File: src/rtl/addr8s_pkg.sv
// Shared types and helpers for the adder-sum accumulator.
//   state_e          : accumulator FSM states
//   SUM_W            : width of the upstream adder sum (8b + 8b signed -> 9b)
//   sat_max/sat_min  : two's complement clamp values for a given width,
//                      returned in the low w bits of a 32-bit word
package addr8s_pkg;

    localparam int SUM_W = 9;

    typedef enum logic {
        ACCUM = 1'b0,
        HOLD  = 1'b1
    } state_e;

    function automatic logic [31:0] sat_max(input int unsigned w);
        return (32'd1 << (w - 32'd1)) - 32'd1;
    endfunction

    // Inverting max gives 1 followed by zeros in the low w bits.
    function automatic logic [31:0] sat_min(input int unsigned w);
        return ~sat_max(w);
    endfunction

endpackage

File: src/rtl/addr8s_sat_add.sv
// Combinational saturating adder.
// Ports:
//   acc_i    in  ACC_W  running total, signed
//   sum_i    in  SUM_W  new sample, signed
//   result_o out ACC_W  clamp(acc_i + sum_i)
//   ovf_o    out 1      the clamp was applied
module addr8s_sat_add
    import addr8s_pkg::*;
#(
    parameter int ACC_W = 16,
    parameter int SUM_W = addr8s_pkg::SUM_W
) (
    input  logic [ACC_W-1:0] acc_i,
    input  logic [SUM_W-1:0] sum_i,
    output logic [ACC_W-1:0] result_o,
    output logic             ovf_o
);

    localparam logic [ACC_W-1:0] MAX_V = ACC_W'(sat_max(ACC_W));
    localparam logic [ACC_W-1:0] MIN_V = ACC_W'(sat_min(ACC_W));

    logic [ACC_W:0] wide;

    always_comb begin
        // One guard bit is enough: |acc| + |sum| never exceeds 2^ACC_W.
        wide = {acc_i[ACC_W-1], acc_i}
             + {{(ACC_W + 1 - SUM_W){sum_i[SUM_W-1]}}, sum_i};
        // Guard and sign bit disagree -> result left the ACC_W range.
        ovf_o = wide[ACC_W] ^ wide[ACC_W-1];
        if (ovf_o) begin
            result_o = wide[ACC_W] ? MIN_V : MAX_V;
        end else begin
            result_o = wide[ACC_W-1:0];
        end
    end

endmodule

File: src/rtl/addr8s_sum_accumulator.sv
// Frame accumulator behind the 8-bit signed adder. Sums FRAME_LEN accepted
// samples with saturation, then holds the result on a valid/ready port.
// Ports:
//   clk, rst_n               clock, async active-low reset
//   sum_i/sum_valid_i/sum_ready_o   sample input handshake
//   clear_i                  synchronous frame abort (beats everything)
//   acc_o/acc_valid_o/acc_ready_i   frame result handshake
//   sat_o                    frame clamped at least once
//   count_o                  samples accepted so far in this frame
module addr8s_sum_accumulator
    import addr8s_pkg::*;
#(
    parameter  int SUM_W     = addr8s_pkg::SUM_W,
    parameter  int ACC_W     = 16,
    parameter  int FRAME_LEN = 16,
    localparam int CNT_W     = $clog2(FRAME_LEN)
) (
    input  logic             clk,
    input  logic             rst_n,
    input  logic [SUM_W-1:0] sum_i,
    input  logic             sum_valid_i,
    output logic             sum_ready_o,
    input  logic             clear_i,
    output logic [ACC_W-1:0] acc_o,
    output logic             acc_valid_o,
    input  logic             acc_ready_i,
    output logic             sat_o,
    output logic [CNT_W-1:0] count_o
);

    localparam logic [CNT_W-1:0] LAST_CNT = CNT_W'(FRAME_LEN - 1);

    state_e           state_q, state_d;
    logic [ACC_W-1:0] acc_q, acc_d;
    logic             sat_q, sat_d;
    logic [CNT_W-1:0] cnt_q, cnt_d;

    logic [ACC_W-1:0] add_res;
    logic             add_ovf;
    logic             accept;

    addr8s_sat_add #(
        .ACC_W (ACC_W),
        .SUM_W (SUM_W)
    ) u_sat_add (
        .acc_i    (acc_q),
        .sum_i    (sum_i),
        .result_o (add_res),
        .ovf_o    (add_ovf)
    );

    assign sum_ready_o = (state_q == ACCUM);
    assign acc_valid_o = (state_q == HOLD);
    assign acc_o       = acc_q;
    assign sat_o       = sat_q;
    assign count_o     = cnt_q;

    // clear_i drops a sample offered in the same cycle even though ready is high.
    assign accept = sum_valid_i & sum_ready_o & ~clear_i;

    always_comb begin
        state_d = state_q;
        acc_d   = acc_q;
        sat_d   = sat_q;
        cnt_d   = cnt_q;
        if (clear_i) begin
            state_d = ACCUM;
            acc_d   = '0;
            sat_d   = 1'b0;
            cnt_d   = '0;
        end else begin
            case (state_q)
                ACCUM: begin
                    // add_res is only consumed on accept, so X on an idle
                    // sum_i never reaches the registers.
                    if (accept) begin
                        acc_d = add_res;
                        sat_d = sat_q | add_ovf;
                        if (cnt_q == LAST_CNT) begin
                            cnt_d   = '0;
                            state_d = HOLD;
                        end else begin
                            cnt_d = cnt_q + 1'b1;
                        end
                    end
                end
                HOLD: begin
                    if (acc_ready_i) begin
                        state_d = ACCUM;
                        acc_d   = '0;
                        sat_d   = 1'b0;
                    end
                end
                default: state_d = ACCUM;
            endcase
        end
    end

    always_ff @(posedge clk or negedge rst_n) begin
        if (!rst_n) begin
            state_q <= ACCUM;
            acc_q   <= '0;
            sat_q   <= 1'b0;
            cnt_q   <= '0;
        end else begin
            state_q <= state_d;
            acc_q   <= acc_d;
            sat_q   <= sat_d;
            cnt_q   <= cnt_d;
        end
    end

endmodule
File: config.mk
export PLATFORM = ihp-sg13g2
export DESIGN_NAME = addr8s_sum_accumulator
export DESIGN_NICKNAME = d
export VERILOG_FILES = /design/src/rtl/addr8s_pkg.sv /design/src/rtl/addr8s_sat_add.sv /design/src/rtl/addr8s_sum_accumulator.sv
export SDC_FILE = /design/constraint.sdc
export NUM_CORES = 1
export LEC_CHECK = 0
export BUFFER_PORTS_ARGS = -buffer_cell sg13g2_buf_2
export CORE_MARGIN = 20
export CORE_UTILIZATION = 35
export CTS_BUF_LIST = sg13g2_buf_4 sg13g2_buf_8
export DETAILED_ROUTE_END_ITERATION = 6
export PLACE_DENSITY_LB_ADDON = 0.08
export SYNTH_ARGS = -nofsm -noshare
export SYNTH_HDL_FRONTEND = slang
export SYNTH_SLANG_ARGS = --single-unit
File: constraint.sdc
create_clock -name clk -period 5 [get_ports clk]
set_clock_uncertainty 0.2 [all_clocks]
set_input_delay 0.25 -clock clk [delete_from_list [all_inputs] [get_ports clk]]
set_output_delay 0.25 -clock clk [all_outputs]
set_load 0.03 [all_outputs]
; Yosys cells after proc, flatten, opt, wreduce, memory -nomap -nowiden
; Cells that the tools add are included.
; W data, S select, Z words.
[word_totals]
regBits = 22
input_bits = 14
output_inout_bits = 23
word_cells = 38
[op_classes]
add_sub_neg = 2
eq_ne = 4
muxes = 19
bitwise = 6
n_reduce_logical = 3
[ops]
columns = operator, count
row1 = $mux W16, 5
row2 = $pmux W16 S2, 1
row3 = $add A16 B9 Y17, 1
row4 = $mux W4, 4
row5 = $mux W1, 7
row6 = $add A4 B1 Y4 const B, 1
row7 = $eq A4 B4 Y1 const B, 1
row8 = $pmux W1 S2, 2
row9 = $reduce_and A2 Y1, 2
row10 = $ne A3 B1 Y1 const B, 1
row11 = $ne A3 B3 Y1 const B, 1
row12 = $and A1 B1 Y1, 2
row13 = $ne A2 B2 Y1 const B, 1
row14 = $not A1 Y1, 2
row15 = $reduce_bool A2 Y1, 1
row16 = $or A1 B1 Y1, 1
row17 = $xor A1 B1 Y1, 1

; Longest topological paths before layout
[logic_depth]
depth_word = 6
depth_mapped = 10

; By module
; Synthesis repeated with hierarchy kept, for this count alone.
[hier_totals]
hier_cells = 227
area_unflattened_um2 = 3313.0
[by_module_without_submodules]
columns = module, instances, cells_each, area_each_um2
row1 = addr8s_sum_accumulator, 1, 86, 1821.7
row2 = addr8s_sat_add, 1, 141, 1491.4

; Worst setup path before layout
; Ideal clock, no wire load.
[synth_path]
kind = flip-flop to flip-flop
from = reg acc_q[1], in the netlist acc_o[1]
to = reg acc_q[12], in the netlist acc_o[12]
setup_ps = 117
arrival_ps = 1469
t_required_ps = 4683
setup_slack_ps = 3214
path_stages_with_launch = 11
n_path_buf = 3
period_less_slack_ps = 1786
cell_sequence = dfrbpq_1 a22oi_1 o21ai_1 a221oi_1 buf_4 a221oi_1 or2_1 buf_8 buf_16 a21o_1 a21o_1
[synth_between]
elab_chain_cells = 6
word_cells_on_any_way = 7
cone_classes = 1 x add/sub / 5 x mux / 1 x bitwise
[synth_rtl]
columns = item, line
row1 = start: declaration, addr8s_sum_accumulator.sv:34  ; logic [ACC_W-1:0] acc_q, acc_d;
row2 = start signal: assignment, addr8s_sum_accumulator.sv:102  ; acc_q <= '0;
row3 = start signal: assignment, addr8s_sum_accumulator.sv:107  ; acc_q <= acc_d;
row4 = $add A16 B9 Y17 *, addr8s_sat_add.sv:27  ; + {{(ACC_W + 1 - SUM_W){sum_i[SUM_W-1]}}, sum_i};
row5 = $mux W16 or $xor A1 B1 Y1 (tied branches), "addr8s_sat_add.sv:31, addr8s_sat_add.sv:29"
row6 = $mux W16 *, addr8s_sat_add.sv:30  ; if (ovf_o) begin
row7 = $mux W16 *, addr8s_sum_accumulator.sv:76  ; if (accept) begin
row8 = $pmux W16 S2 *, addr8s_sum_accumulator.sv:72  ; case (state_q)
row9 = $mux W16 *, addr8s_sum_accumulator.sv:66  ; if (clear_i) begin
; Every way passes the cells marked *; elsewhere a longest branch is shown, timed or not. The select of a mux whose other input is x is not followed.
; A chain may end at the register's enable or synchronous reset.

; Worst setup path in the final report
[layout_path]
from = reg acc_q[5], in the netlist acc_o[5]
to = reg acc_q[1], in the netlist acc_o[1]
; Same word-level chain as after synthesis.

==> impl_metrics.tcl <==
set metrics [dict create \
    wl_metal4_um 107 \
    min_period_over_period 0.4207 \
    vias_per_cell 6.341 \
    die_area_mm2 0.01855 \
    wl_um 7140 \
    synth_area_mm2 0.003239 \
    cts_buffer_depth 2 \
    max-cap-violations 0 \
    start_util 0.3719 \
    hold_path_startpoint "clear_i" \
    clkTransAtPathRegs_ns 0.04 \
    antenna_found_initial 0 \
    area_growth_pct 10.53 \
    antenna_left 0 \
    globalplace.congestion 0.4882 \
    slew_violations 0 \
    crit_arrival_ns 1.96 \
    initialDrtViolationCount 75 \
    globalRoute.totalOverflow 0 \
    port-buffer-count 36 \
    wl_per_cell_um 24.88 \
    syn_avg_cell_area_um2 13.38 \
    synth_cells 242 \
    seq_area_frac_synth 0.3328 \
    r2r_cells 10 \
    nWellTaps 0 \
    hpwl_um 5677 \
    ys_ff_latch 22 \
    drc 0 \
    path_cells "buf_1 -> o21ai_1 -> a21oi_1 -> nand2b_1 -> a221oi_1 -> or2_1 -> buf_1 -> buf_1 -> a21oi_1 -> o21ai_1" \
    yosysUniqueCellTypes 29 \
    insertion_delay_ns 0.19 \
    nNetsFinal 301 \
    fin_cells 287 \
    crit_slowest_cell "a221oi_1" \
    setup-violations-final 0 \
    hold_viol 0 \
    crit_path_frequent_cell "buf_1" \
    dr_wl_metal3_um 3373 \
    via_count 1820 \
    ios 37 \
    regToRegEndpoint "acc_o[1]" \
    rows 24 \
    placed_cells 280 \
    grt_max_degree 9 \
    r2r_start "acc_o[5]" \
    setup_tns_ns 0 \
    cts_max_level 2 \
    critical_path_class "flip-flop to flip-flop" \
    end_kind "flip-flop" \
    die_w_um 136.2 \
    path_max_fanout 7 \
    slew_headroom 0.7814 \
    final_cell_mix "buf_2, inv_1, nor2_1, a21oi_1, dfrbpq_1" \
    tritoncts "done" \
    hold_class "input port to flip-flop" \
    p_leak_uw 0.3301 \
    fin_util 0.4110 \
    clock-sinks 22 \
    numCtsBuffers 5 \
    drv_fanout 0 \
    coreArea_mm2 0.008709 \
    whs_ns 0.03951 \
    grt.total_usage 0.05457 \
    ir_drop_uv 1854 \
    dieHeight_um 136.2 \
    drive_above_1_share 0.1463 \
    drtPass1Iterations 4 \
    ctsRootBufferMaster "buf_4" \
    r2r_slack_ns 2.90 \
    synth_nets 256 \
    diodes 0 \
    grt_pass1_wl_um 11280 \
    postCtsSetupBuffers 0 \
    outcome "complete, no violations" \
    tightest_slew_ns 0.5482 \
    final_common_cell "buf_2" \
    fmax_mhz 475.4 \
    whs_path_depth 2 \
    wl_metal2_um 3658 \
    critPathRequiredTime_ns 4.86 \
    fin_crit_ns 2.103 \
    yosysWarnings 1 \
    holdPathEnd "count_o[3]" \
    grt_pass1_vias 1829 \
    power_density_mw_per_mm2 179.4 \
    cpPeakStageDelay_ns 0.32 \
    postCtsResizedCells 0 \
    cp-start-kind "flip-flop" \
    hold_buffers 0 \
    rsz0062_at_grt "false" \
]
-- area by class of cell --
| cell class | count | area, um^2 |
|---|---|---|
| fill | 581 | 5129 |
| clock inverter | 2 | 10.89 |
| inverter | 24 | 130.6 |
| multi-input combinational | 187 | 1882 |
| sequential | 22 | 1078 |
| timing repair buffer | 47 | 406.4 |
| clock buffer | 5 | 72.58 |
-- worst max-delay path by stage --
| stage | endpoint | from | depth (start not counted) |
|---|---|---|---|
| 6_report | acc_o[1] | acc_o[5] | 10 |
| 4_1_cts | acc_o[2] | acc_o[5] | 10 |
| 3_3_place_gp | acc_o[2] | sum_i[0] | 10 |
| 5_1_grt | acc_o[1] | acc_o[5] | 10 |
| 2_1_floorplan | acc_o[12] | acc_o[1] | 10 |
| 3_5_place_dp | acc_o[1] | sum_i[0] | 10 |
-- cell usage after synthesis (all sizes together) --
cell / n / area [um^2]
a21o: 9 / 114.3
a21oi: 25 / 226.8
a221oi: 10 / 145.2
a22oi: 2 / 21.70
and2: 4 / 36.29
buf: 9 / 148.8
dfrbpq: 22 / 1078
inv: 24 / 130.6
mux2: 6 / 108.9
nand2: 19 / 137.9
nand2b: 6 / 54.43
nand3: 15 / 136.1
nand3b: 4 / 50.80
nand4: 3 / 32.66
nor2: 26 / 192.3
nor2b: 3 / 27.22
nor3: 12 / 108.9
nor4: 4 / 43.55
o21ai: 19 / 172.4
or2: 2 / 18.14
or3: 4 / 50.80
or4: 1 / 14.52
xnor2: 9 / 130.6
xor2: 4 / 58.06
-- registers in the layout (all words and copies together), names as in the netlist --
| register | count |
|---|---|
| acc_valid_o | 1 |
| acc_o | 16 |
| count_o | 4 |
| sat_o | 1 |
-- kinds of logic (layout without fill, tap and decap cells) --
family                    Yosys count  in the layout  share of synthesized area
DFF                                22             22                     0.3328
AOI/OAI and AO/OA                  65             65                     0.2101
buffers and inverters              33             78                    0.08628
muxes                               6              6                    0.03361
xor gates and xnor gates           13             13                    0.05826
and+or+nand+nor                   103            103                     0.2790
-- metal layers --
layer | share of wire | global-route usage | vias to the layer above
Metal1 | - | - | 954
Metal2 | 0.51 | 0.1296 | 843
Metal3 | 0.47 | 0.09278 | 23
Metal4 | 0.015 | 0 | 0
Metal5 | 0 | 0 | -
-- power breakdown --
group / switching [uW] / internal (uW)
combinational: 145 / 94.5
clock: 40.1 / 38.1
sequential: 35.5 / 289
-- critical path, delay by kind of cell, from the launching register on --
| kind | cells | cell delay, ns |
|---|---|---|
| AO/OA/AOI/OAI | 5 | 0.71 |
| flip-flops | 1 | 0.22 |
| buffers and inverters | 3 | 0.51 |
| AND/OR/NAND/NOR | 2 | 0.33 |
-- through the flow --
step	worst slack (ns)	power [uW]	instance area [um^2]
3_5_place_dp	2.899	568.1	3496
3_3_place_gp	2.926	571.0	3496
4_1_cts	2.909	649.1	3580
5_1_grt	2.715	683.5	3580
6_report	2.897	642.1	3580
2_1_floorplan	3.214	500.4	3239
(Power assumes the default switching activity.)
